==> config.mk <==
export PLATFORM = asap7
export DESIGN_NAME = adder_pipe_arbiter
export DESIGN_NICKNAME = d
export VERILOG_FILES = /design/src/rtl/adder_pipe_arbiter.sv
export SDC_FILE = /design/constraint.sdc
export NUM_CORES = 1
export LEC_CHECK = 0
export BUFFER_PORTS_ARGS = -buffer_cell BUFx2_ASAP7_75t_R
export CORE_ASPECT_RATIO = 1.2
export CORE_MARGIN = 0.5
export CORE_UTILIZATION = 45
export CORNER = WC
export DETAILED_ROUTE_END_ITERATION = 6
export GPL_ROUTABILITY_DRIVEN = 0
export PLACE_DENSITY = 0.82
export SYNTH_ARGS = -nofsm -noshare
export SYNTH_HDL_FRONTEND = slang
export SYNTH_SLANG_ARGS = --single-unit
==> constraint.sdc <==
# times in ps, capacitances in fF
create_clock -name clk -period 925 [get_ports clk]
set_input_delay 277.5 -clock clk [delete_from_list [all_inputs] [get_ports clk]]
set_output_delay 277.5 -clock clk [all_outputs]
set_load 2 [all_outputs]
==> src/rtl/adder_pipe_arbiter.sv <==
`default_nettype none
// adder_pipe_arbiter: round-robin sharing of a 4-stage, 2-bit/stage pipelined 8-bit adder among NREQ requesters.
// Optional 16-bit transfer counter output enabled by defining ADDER_ARB_ISSUE_CNT_EN.
module adder_pipe_arbiter #(
  parameter int NREQ = 4
) (
  input  logic              clk,
  input  logic              rst,
  input  logic [NREQ-1:0]   req_valid,
  input  logic [8*NREQ-1:0] req_a,
  input  logic [8*NREQ-1:0] req_b,
  input  logic [NREQ-1:0]   req_cin,
  output logic [NREQ-1:0]   req_ready,
  output logic [7:0]        add_a,
  output logic [7:0]        add_b,
  output logic              add_cin,
  input  logic [7:0]        add_sum,
  input  logic              add_cout,
  output logic [NREQ-1:0]   rsp_valid,
  output logic [7:0]        rsp_sum,
  output logic              rsp_cout
`ifdef ADDER_ARB_ISSUE_CNT_EN
  ,
  output logic [15:0]       issue_cnt
`endif
);

  localparam int IW = (NREQ > 1) ? $clog2(NREQ) : 1;

  logic [IW-1:0]   ptr;
  logic [NREQ-1:0] grant;
  logic [IW-1:0]   gidx;
  logic            xfer;
  logic [7:0]      cur_a;
  logic [7:0]      cur_b;
  logic            cur_cin;

  logic [7:0]      skew_a    [1:3];
  logic [7:0]      skew_b    [1:3];
  logic            tag_valid [1:4];
  logic [IW-1:0]   tag_idx   [1:4];

  // First valid requester at or after the pointer, scanning upward with wrap.
  always_comb begin : arb
    int  k;
    logic found;
    grant = '0;
    gidx  = '0;
    found = 1'b0;
    k     = 0;
    for (int j = 0; j < NREQ; j++) begin
      k = int'(ptr) + j;
      if (k >= NREQ) k = k - NREQ;
      if (!found && req_valid[k]) begin
        found    = 1'b1;
        grant[k] = 1'b1;
        gidx     = IW'(k);
      end
    end
  end

  assign req_ready = rst ? '0 : grant;
  assign xfer      = !rst && (|grant);
  assign cur_a     = xfer ? req_a[8*gidx +: 8] : 8'h00;
  assign cur_b     = xfer ? req_b[8*gidx +: 8] : 8'h00;
  assign cur_cin   = xfer & req_cin[gidx];

  // Slice k of an op reaches the adder k cycles after issue.
  assign add_a   = {skew_a[3][7:6], skew_a[2][5:4], skew_a[1][3:2], cur_a[1:0]};
  assign add_b   = {skew_b[3][7:6], skew_b[2][5:4], skew_b[1][3:2], cur_b[1:0]};
  assign add_cin = cur_cin;

  always_ff @(posedge clk) begin
    if (rst) begin
      ptr <= '0;
      for (int k = 1; k <= 3; k++) begin
        skew_a[k] <= 8'h00;
        skew_b[k] <= 8'h00;
      end
      for (int k = 1; k <= 4; k++) begin
        tag_valid[k] <= 1'b0;
        tag_idx[k]   <= '0;
      end
    end else begin
      if (xfer) begin
        ptr <= (gidx == IW'(NREQ - 1)) ? '0 : gidx + 1'b1;
      end
      skew_a[1]    <= cur_a;
      skew_b[1]    <= cur_b;
      tag_valid[1] <= xfer;
      tag_idx[1]   <= gidx;
      for (int k = 2; k <= 3; k++) begin
        skew_a[k] <= skew_a[k-1];
        skew_b[k] <= skew_b[k-1];
      end
      for (int k = 2; k <= 4; k++) begin
        tag_valid[k] <= tag_valid[k-1];
        tag_idx[k]   <= tag_idx[k-1];
      end
    end
  end

  always_comb begin
    rsp_valid = '0;
    if (!rst && tag_valid[4]) rsp_valid[tag_idx[4]] = 1'b1;
  end

  assign rsp_sum  = add_sum;
  assign rsp_cout = add_cout;

`ifdef ADDER_ARB_ISSUE_CNT_EN
  always_ff @(posedge clk) begin
    if (rst)       issue_cnt <= 16'h0000;
    else if (xfer) issue_cnt <= issue_cnt + 16'd1;
  end
`endif

endmodule
`default_nettype wire

==> impl_results.md, run 1 <==
* Deepest clock path buffer count at 2
* Final critical-path share of the clock period at 96.2%
* Placed cell count at 411
* PnR Total Power at 116 uW
* Die area at 98.4 sq um
* Slowest cell on crit path: AND4x1_ASAP7_75t_R
* Fraction of layout cells with a size suffix above 1 at 58.8%
* Max incr delay on CP at 58 ps
* Dominant combinational cell family by area after synthesis: compound AO/OA/AOI/OAI gates
* Standby leakage power at 486 nW
* Iteration-0 DRC Markers at 20
* Register-to-register setup slack at 397 ps
* Diode insertion count for antenna repair at 0
* Worst VDD drop at 0.000716 V
* Hold-fix buffers, CTS at 0
* Largest cells by area after synthesis: DFFHQNx1_ASAP7_75t_R 31%, OA31x2_ASAP7_75t_R 21%, AND3x1_ASAP7_75t_R 9.5%
* Series of cell instances along the critical path: BUFx2, INVx1, AND4x1, BUFx5, OA31x2, OA21x2, OA31x2, BUFx2
* Total nets after synthesis at 354
* Global router's overall resource usage at 8.51%
* Post-DR wirelength/cell at 1.59 microns
* DRT antenna net count at 0
* I/O pins at 117
* Status: completed
* Type of origin of the critical path: input pin
* TritonCTS clock tree: done
* Fraction of synthesized cell area taken by the top area cell type at 31.0%
* DRC at 0
* Clock tree sinks at 38
* Fraction of the mapped netlist area in compound gates at 36.5%
* Xor and xnor area share after synthesis at 0%
* Total number of placement rows at 36
* Fin. Hold Viols at 0
* Kind of end point of the critical path: primary output
* Largest net degree at the start of global routing at 23
* Cell type with the largest total area after synthesis: DFFHQNx1_ASAP7_75t_R
* Asr flop ratio synth at 0%
* Required @ worst endpoint at 648 ps
* Die boundary width at 9.14 microns
* DIE HEIGHT at 10.8 microns
* First-pass GRT wire length at 1080 microns
* Starting density of the core at 45.7%
* Setup repair after global routing missed its margin: no
* Cell class contributing the biggest share of worst-path delay: buffers and inverters
* Library cell with the highest instance count after synthesis: BUFx2_ASAP7_75t_R
* Setup CP Type: in2out
* Most frequent cells after synthesis: 40 x BUFx2_ASAP7_75t_R, 39 x AND3x1_ASAP7_75t_R, 38 x DFFHQNx1_ASAP7_75t_R
* Maximum clock skew at final layout at 8.34 ps
* Achievable frequency at 1120 MHz
* Post-route setup TNS at 0 ps
* Total Wirelength at 667 microns
* Pins Over Slew Limit at 0
* Adder and majority gate portion of the synthesized area at 0%
* H-tree depth at 2
* Mapped Area at 35.8 sq um
* Overflow after GRT at 0
* Post-cts repair resize count at 0
* Pin slew with the least headroom to its limit at 168 ps
* Slew HR at 47.5%
* Most used flip-flop cell after synthesis: DFFHQNx1_ASAP7_75t_R
* Placeable core region at 78.2 sq um
* Layout Cells excl Fill at 419
* FF+latch count, synth at 38
* Quantity of I/O buffers inserted on ports at 98
* Final-layout worst hold slack at 63.8 ps
* Net count reported at finish at 429
* Via total after detailed routing at 2582
* Clock latency of the later-clocked register in the worst-skew pair at 77 ps
* Number of global-route vias before repair at 2533
* Number of instances in the synthesized netlist at 271
* Sequential-to-total area share from yosys stat at 31.0%
* WP data arrival at 613 ps
* Fraction of the mapped netlist area in simple logic gates at 19.0%
* Max-cap violations at 0
* Cts bufs inserted at 5
* Dpl hpwl at 568 microns
* Number of endpoints failing setup at the final stage at 0
* Crit path max fanout at 17
* Avg Cell Area, Syn at 0.132 sq um
* Clock period minus worst slack at 890 ps
* Clock transition at the registers of the reported paths at 45 ps
* Worst hold path class: reg2reg
* Number of post-CTS setup repair buffers at 0
* Clock Root Buffer: BUFx2_ASAP7_75t_R
* Filler instances at 421
* Total power divided by cell area at 2670 mW/mm^2
* YS warnings at 7
* Initial DRT Pass Iterations at 3
* Area added between synthesis and finish at 21.4%
* Bufs and invs on worst path at 4
* Netlist cell types at 20
* Ratio of routed vias to standard cells at 6.16
==> final timing paths <==
path | from | endpoint | depth (start not counted)
setup / recovery | req_valid[3] | add_b[0] | 8
hold / removal | skew_b[0][14] | skew_b[0][22] | 1
setup reg to reg | ptr[1] | skew_a[0][11] | 7
hold reg to reg | skew_b[0][14] | skew_b[0][22] | 1
==> placed cells by master, fill, tap and decap left out <==
cell | Yosys | layout
BUFx2_ASAP7_75t_R | 40 | 118
AND3x1_ASAP7_75t_R | 39 | 39
DFFHQNx1_ASAP7_75t_R | 38 | 38
OA31x2_ASAP7_75t_R | 35 | 35
INVx1_ASAP7_75t_R | 26 | 26
NOR2x1_ASAP7_75t_R | 22 | 22
OA211x2_ASAP7_75t_R | 20 | 20
OA21x2_ASAP7_75t_R | 20 | 20
AND2x2_ASAP7_75t_R | 6 | 6
AO21x1_ASAP7_75t_R | 4 | 4
OR3x1_ASAP7_75t_R | 4 | 4
OR4x1_ASAP7_75t_R | 3 | 3
AND4x1_ASAP7_75t_R | 2 | 2
NAND2x1_ASAP7_75t_R | 1 | 1
AOI221x1_ASAP7_75t_R | 1 | 1
AO221x1_ASAP7_75t_R | 1 | 1
OAI22x1_ASAP7_75t_R | 1 | 1
AOI211x1_ASAP7_75t_R | 1 | 1
BUFx10_ASAP7_75t_R | 0 | 1
BUFx4f_ASAP7_75t_R | 0 | 1
BUFx3_ASAP7_75t_R | 4 | 1
BUFx5_ASAP7_75t_R | 0 | 1
BUFx6f_ASAP7_75t_R | 3 | 1
==> per-layer routing <==
| metal | up-vias | track usage (%) | routed length, microns |
|---|---|---|---|
| M1 | 1086 | - | - |
| M2 | 1256 | 16.4 | 230 |
| M3 | 172 | 18.0 | 332 |
| M4 | 60 | 2.94 | 58 |
| M5 | 8 | 3.84 | 44 |
| M6 | 0 | 0.400 | 1 |
| M7 | - | 0 | 0 |
==> cell families (layout without fill, tap and decap cells) <==
family	Yosys count	after routing
AOI/OAI and AO/OA	83	83
and+or+nand+nor	77	77
DFF	38	38
buffers and inverters	73	149
==> worst register-to-register path, stage delays in order (launching register included) <==
cell and delay (ps):
DFFHQNx1_ASAP7_75t_R 133, AND2x2_ASAP7_75t_R 57, AO21x1_ASAP7_75t_R 39, AOI221x1_ASAP7_75t_R 45, BUFx3_ASAP7_75t_R 56, BUFx2_ASAP7_75t_R 78
AND3x1_ASAP7_75t_R 55, OA31x2_ASAP7_75t_R 44
==> stage by stage <==
| step | instance area, sq um | setup slack, ps | util, % |
|---|---|---|---|
| 2_1_floorplan | 35.8 | 73.1 | - |
| 3_3_place_gp | 42.7 | 43.4 | 54.6 |
| 3_5_place_dp | 42.7 | 37.6 | 54.6 |
| 4_1_cts | 43.4 | 37.6 | 55.6 |
| 5_1_grt | 43.4 | 25.7 | 55.6 |
| 6_report | 43.4 | 34.9 | 55.6 |
==> where the power goes <==
part,total (mW),switching (mW),internal (mW)
Combinational,0.0468,0.0216,0.0248
Clock,0.0214,0.0112,0.0102
Sequential,0.0477,0.00241,0.0452
Total,0.116,0.0352,0.0802
==> layout make-up <==
type / instances / area, sq um / area share [%]
Clock buffer: 8 / 0.758 / 1.74
Inverter: 26 / 1.14 / 2.62
Tap cell: 72 / 2.10 / 4.83
Multi-Input combinational cell: 160 / 19.9 / 45.7
Timing Repair Buffer: 115 / 8.51 / 19.6
Sequential cell: 38 / 11.1 / 25.5
==> state kept, by name, summed over array words and instances (netlist names) <==
register   count
ptr            2
skew_b        12
skew_a        12
tag_valid      4
tag_idx        8
No activity file was read; power rests on OpenSTA's default activity.
==> run 2: changes to the inputs <==
- PLACE_DENSITY: 0.82 -> 0.76
- clock period: 925 -> 869 ps (I/O delays scaled with it)
==> impl_results.md, run 2 (synthesized netlist as in run 1, its figures left out) <==
* Max-cap violations at 0
* Routed wire length on M4 at 54 microns
* Slew HR at 47.8%
* Number of cells traversed by the worst hold path at 1
* Diode insertion count for antenna repair at 0
* Core occupancy in the finished layout at 55.9%
* Required @ worst endpoint at 608 ps
* Worst hold path class: reg2reg
* Die area at 98.4 sq um
* Fin. Hold Viols at 0
* Starting density of the core at 45.7%
* Net count reported at finish at 433
* PnR Total Power at 124 uW
* Final WS setup at 24.3 ps
* Dpl hpwl at 565 microns
* DRC at 0
* Ratio of routed vias to standard cells at 6.14
* Area added between synthesis and finish at 22.3%
* Total number of placement rows at 36
* Reg2Reg Depth at 7
* Maximum clock skew at final layout at 8.42 ps
* Sequential share of power at 40.8%
* Final-layout worst hold slack at 62.7 ps
* Number of global-route vias before repair at 2596
* Total Wirelength at 662 microns
* Critical R2R Launch: ptr[1]
* Placeable core region at 78.2 sq um
* Initial DRT Pass Iterations at 4
* Total power divided by cell area at 2840 mW/mm^2
* Post-detailed-placement cell area at 43.0 sq um
* Clock latency of the later-clocked register in the worst-skew pair at 78 ps
* Switching power as a share of total power at 30.3%
* DIE HEIGHT at 10.8 microns
* H-tree depth at 2
* Net switching power figure at 37.6 uW
* Final critical-path share of the clock period at 97.2%
* Via total after detailed routing at 2598
* M2 routed wirelength after detailed routing at 224 microns
* Worst setup slack after placement at 24.2 ps
* Combinational power share at 40.7%
* Pin slew with the least headroom to its limit at 167 ps
* Achievable frequency at 1180 MHz
* DRT antenna net count at 0
* Overflow after GRT at 0
* Die boundary width at 9.14 microns
* Largest net degree at the start of global routing at 22
* Clock tree sinks at 38
* Placed cell count at 415
* First-pass GRT wire length at 1070 microns
* Wire length on M3 at 328 microns
* I/O pins at 117
* Hold-fix buffers, CTS at 0
* Fraction of layout cells with a size suffix above 1 at 59.3%
* Finished Cell Area at 43.8 sq um
* Global router's overall resource usage at 8.42%
* Iteration-0 DRC Markers at 49
* Largest registers ranked by flip-flop count: skew_a x12, skew_b x12, tag_idx x8
* Worst VDD drop at 0.000835 V
* Kind of end point of the critical path: primary output
* Layout Cells excl Fill at 423
* Most frequent cells in the layout: 123 x BUFx2_ASAP7_75t_R, 39 x AND3x1_ASAP7_75t_R, 38 x DFFHQNx1_ASAP7_75t_R, 35 x OA31x2_ASAP7_75t_R, 26 x INVx1_ASAP7_75t_R
* Post-route setup TNS at 0 ps
* Type of origin of the critical path: input pin
* Crit path max fanout at 6
* Post-DR wirelength/cell at 1.57 microns
* Cts bufs inserted at 5
* Pins Over Slew Limit at 0
* Highest routed layer: M6
* Setup CP Type: in2out
* Number of endpoints failing setup at the final stage at 0
* Clock transition at the registers of the reported paths at 48 ps
* Hold endpoint: skew_b[0][22]
* Most frequent standard cell in the layout excluding fill and tap cells: BUFx2_ASAP7_75t_R
* Quantity of I/O buffers inserted on ports at 98
* Clock period minus worst slack at 845 ps
* Internal cell power at 86.0 uW
* WP data arrival at 584 ps
* Post-cts repair resize count at 0
* TritonCTS clock tree: done
* Setup repair after global routing missed its margin: no
* Deepest clock path buffer count at 2
* Standby leakage power at 490 nW
* Startpoint of the lowest-slack hold path: skew_b[0][14]
* Reg-to-reg critical path endpoint: skew_a[0][11]
* Clock network fraction of design power at 18.5%
* Number of post-CTS setup repair buffers at 0
* Clock Root Buffer: BUFx2_ASAP7_75t_R
* Status: completed
* Register-to-register setup slack at 356 ps
[run 2: cell types whose count changed in the layout (fill, tap and decap cells not counted), sizes merged]
| cell | before | now |
|---|---|---|
| BUF | 123 | 127 |
[run 2: cell type report]
cell class / instances / area [sq um]
clock buffers: 8 / 0.758
repair buffers: 119 / 8.82
well taps: 72 / 2.10
fillers: 407 / 34.5
flip-flops and latches: 38 / 11.1
inverters: 26 / 1.14
multi-input cells: 160 / 19.9
[run 2: per-layer routing]
metal,GRT usage (%),vias to the layer above
M7,0,-
M1,-,1094
M5,4.59,8
M6,0.333,0
M4,3.27,57
M3,17.8,163
M2,15.3,1276
[run 2: power groups by stage]
stage,sequential (mW),clock [mW],combinational [mW]
6_report,0.0507,0.0229,0.0505
5_1_grt,0.0510,0.0246,0.0526
4_1_cts,0.0507,0.0231,0.0505
3_5_place_dp,0.0525,0,0.0505
3_3_place_gp,0.0525,0,0.0501
2_1_floorplan,0.0516,0,0.0434
[run 2: how the worst max path moves through the flow]
stage	startpoint	to
3_3_place_gp	req_valid[1]	add_b[1]
4_1_cts	req_valid[1]	add_b[1]
6_report	req_valid[1]	add_a[1]
2_1_floorplan	req_valid[3]	add_a[0]
3_5_place_dp	req_valid[1]	add_b[1]
5_1_grt	req_valid[3]	add_cin
[run 2: critical path: stages]
cell                delay [ps]
BUFx2_ASAP7_75t_R           33
AND2x2_ASAP7_75t_R          35
OR3x1_ASAP7_75t_R           53
BUFx2_ASAP7_75t_R           50
OA31x2_ASAP7_75t_R          42
OA21x2_ASAP7_75t_R          38
OA31x2_ASAP7_75t_R          36
BUFx2_ASAP7_75t_R           34
==> run 3: changes to the inputs <==
- CORE_UTILIZATION: 45 -> 30
- PLACE_DENSITY: 0.76 -> unset
==> impl_results.md, run 3 (synthesized netlist as in run 1, its figures left out) <==
* Total number of placement rows at 44
* H-tree depth at 2
* Clock latency of the later-clocked register in the worst-skew pair at 80 ps
* Net switching power figure at 38.4 uW
* Series of cell instances along the critical path: BUFx2, AO21x1, NAND2x1, BUFx2, OA211x2, OA21x2, OA31x2, BUFx2
* Clock network fraction of design power at 20.8%
* Ratio of routed vias to standard cells at 5.95
* Die area at 142 sq um
* Slowest cell on crit path: OA211x2_ASAP7_75t_R
* Clock Root Buffer: BUFx4_ASAP7_75t_R
* Fin. Hold Viols at 0
* First-pass GRT wire length at 1160 microns
* Largest net degree at the start of global routing at 28
* Global router's overall resource usage at 6.50%
* M2 routed wirelength after detailed routing at 270 microns
* Pin slew with the least headroom to its limit at 122 ps
* Max-cap violations at 0
* Area added between synthesis and finish at 24.4%
* Post-route setup TNS at 0 ps
* Hold-fix buffers, CTS at 0
* Clock transition at the registers of the reported paths at 32 ps
* Most frequent cells in the layout: 114 x BUFx2_ASAP7_75t_R, 39 x AND3x1_ASAP7_75t_R, 38 x DFFHQNx1_ASAP7_75t_R, 35 x OA31x2_ASAP7_75t_R, 26 x INVx1_ASAP7_75t_R
* Net count reported at finish at 432
* TritonCTS clock tree: done
* Status: completed
* Fraction of layout cells with a size suffix above 1 at 59.1%
* Crit path max fanout at 17
* Core occupancy in the finished layout at 37.9%
* Filler instances at 585
* Iteration-0 DRC Markers at 48
* Sequential share of power at 39.5%
* Setup repair after global routing missed its margin: no
* Total power divided by cell area at 2900 mW/mm^2
* Post-cts repair resize count at 0
* WP data arrival at 582 ps
* Clock tree sinks at 38
* Final critical-path share of the clock period at 97.0%
* Max incr delay on CP at 66 ps
* Initial DRT Pass Iterations at 4
* Total Wirelength at 746 microns
* Number of global-route vias before repair at 2550
* Placeable core region at 117 sq um
* Most frequent standard cell in the layout excluding fill and tap cells: BUFx2_ASAP7_75t_R
* Maximum clock skew at final layout at 5.01 ps
* Kind of end point of the critical path: primary output
* Routed wire length on M4 at 43 microns
* DIE HEIGHT at 13.0 microns
* Internal cell power at 90.1 uW
* Wire length on M3 at 366 microns
* Switching power as a share of total power at 29.8%
* Worst VDD drop at 0.00106 V
* DRC at 0
* Register-to-register setup slack at 357 ps
* Critical Path Most Common Cell: BUFx2_ASAP7_75t_R
* Die boundary width at 11.0 microns
* Combinational power share at 39.7%
* Via total after detailed routing at 2607
* Type of origin of the critical path: input pin
* Post-DR wirelength/cell at 1.70 microns
* I/O pins at 117
* Clock period minus worst slack at 843 ps
* Slew HR at 61.7%
* Diode insertion count for antenna repair at 0
* Dpl hpwl at 634 microns
* Worst hold path class: reg2reg
* Number of endpoints failing setup at the final stage at 0
* Cts bufs inserted at 5
* Cell class contributing the biggest share of worst-path delay: compound AO/OA/AOI/OAI gates
* Achievable frequency at 1190 MHz
* Deepest clock path buffer count at 2
* Required @ worst endpoint at 608 ps
* Setup CP Type: in2out
* Largest registers ranked by flip-flop count: skew_a x12, skew_b x12, tag_idx x8
* Standby leakage power at 498 nW
* Quantity of I/O buffers inserted on ports at 98
* DRT antenna net count at 0
* Starting density of the core at 30.5%
* Bufs and invs on worst path at 3
* Pins Over Slew Limit at 0
* Overflow after GRT at 0
* Number of post-CTS setup repair buffers at 0
-- run 3: changes by cell type in the layout (fill, tap and decap cells not counted) --
cell                before  now
BUFx4_ASAP7_75t_R        0    5
BUFx2_ASAP7_75t_R      123  114
BUFx6f_ASAP7_75t_R       2    5
-- run 3: metrics by stage --
step	power [mW]	hold WS [ps]	setup slack, ps	instances	instance area [sq um]
floorplan	0.0950	66.7	50.7	271	35.8
global placement	0.104	67.7	26.4	430	43.6
detailed placement	0.104	67.8	26.8	430	43.6
CTS	0.130	67.9	26.5	438	44.5
global route	0.133	68.3	12.8	438	44.5
finish	0.129	67.5	26.0	438	44.5
-- run 3: layout make-up --
| type | count | area [sq um] | area share (%) |
|---|---|---|---|
| timing repair buffer | 118 | 8.97 | 20.1 |
| sequential | 38 | 11.1 | 24.9 |
| inverter | 26 | 1.14 | 2.55 |
| tap | 88 | 2.57 | 5.76 |
| multi-input combinational | 160 | 19.9 | 44.6 |
| clock buffer | 8 | 0.904 | 2.03 |
-- run 3: routing by layer --
layer / vias to the layer above / global-route usage, % / part of all wire, %
M5: 6 / 3.73 / 8.4
M4: 72 / 1.91 / 5.8
M1: 1092 / - / -
M2: 1288 / 12.6 / 36
M6: 0 / 0.190 / 0.13
M7: - / 0 / 0
M3: 149 / 13.3 / 49
-- run 3: power groups by stage --
stage	clock [mW]	combinational, mW	sequential (mW)
2_1_floorplan	0	0.0434	0.0516
3_3_place_gp	0	0.0512	0.0525
3_5_place_dp	0	0.0515	0.0525
4_1_cts	0.0274	0.0516	0.0509
5_1_grt	0.0284	0.0538	0.0511
6_report	0.0268	0.0512	0.0509
-- run 3: path summary, 6_finish.rpt --
kind | endpoint | depth (start not counted) | startpoint
setup / recovery | add_cin | 8 | req_valid[0]
hold / removal | skew_b[0][22] | 1 | skew_b[0][14]
hold reg to reg | skew_b[0][22] | 1 | skew_b[0][14]
setup reg to reg | skew_b[0][10] | 7 | ptr[1]
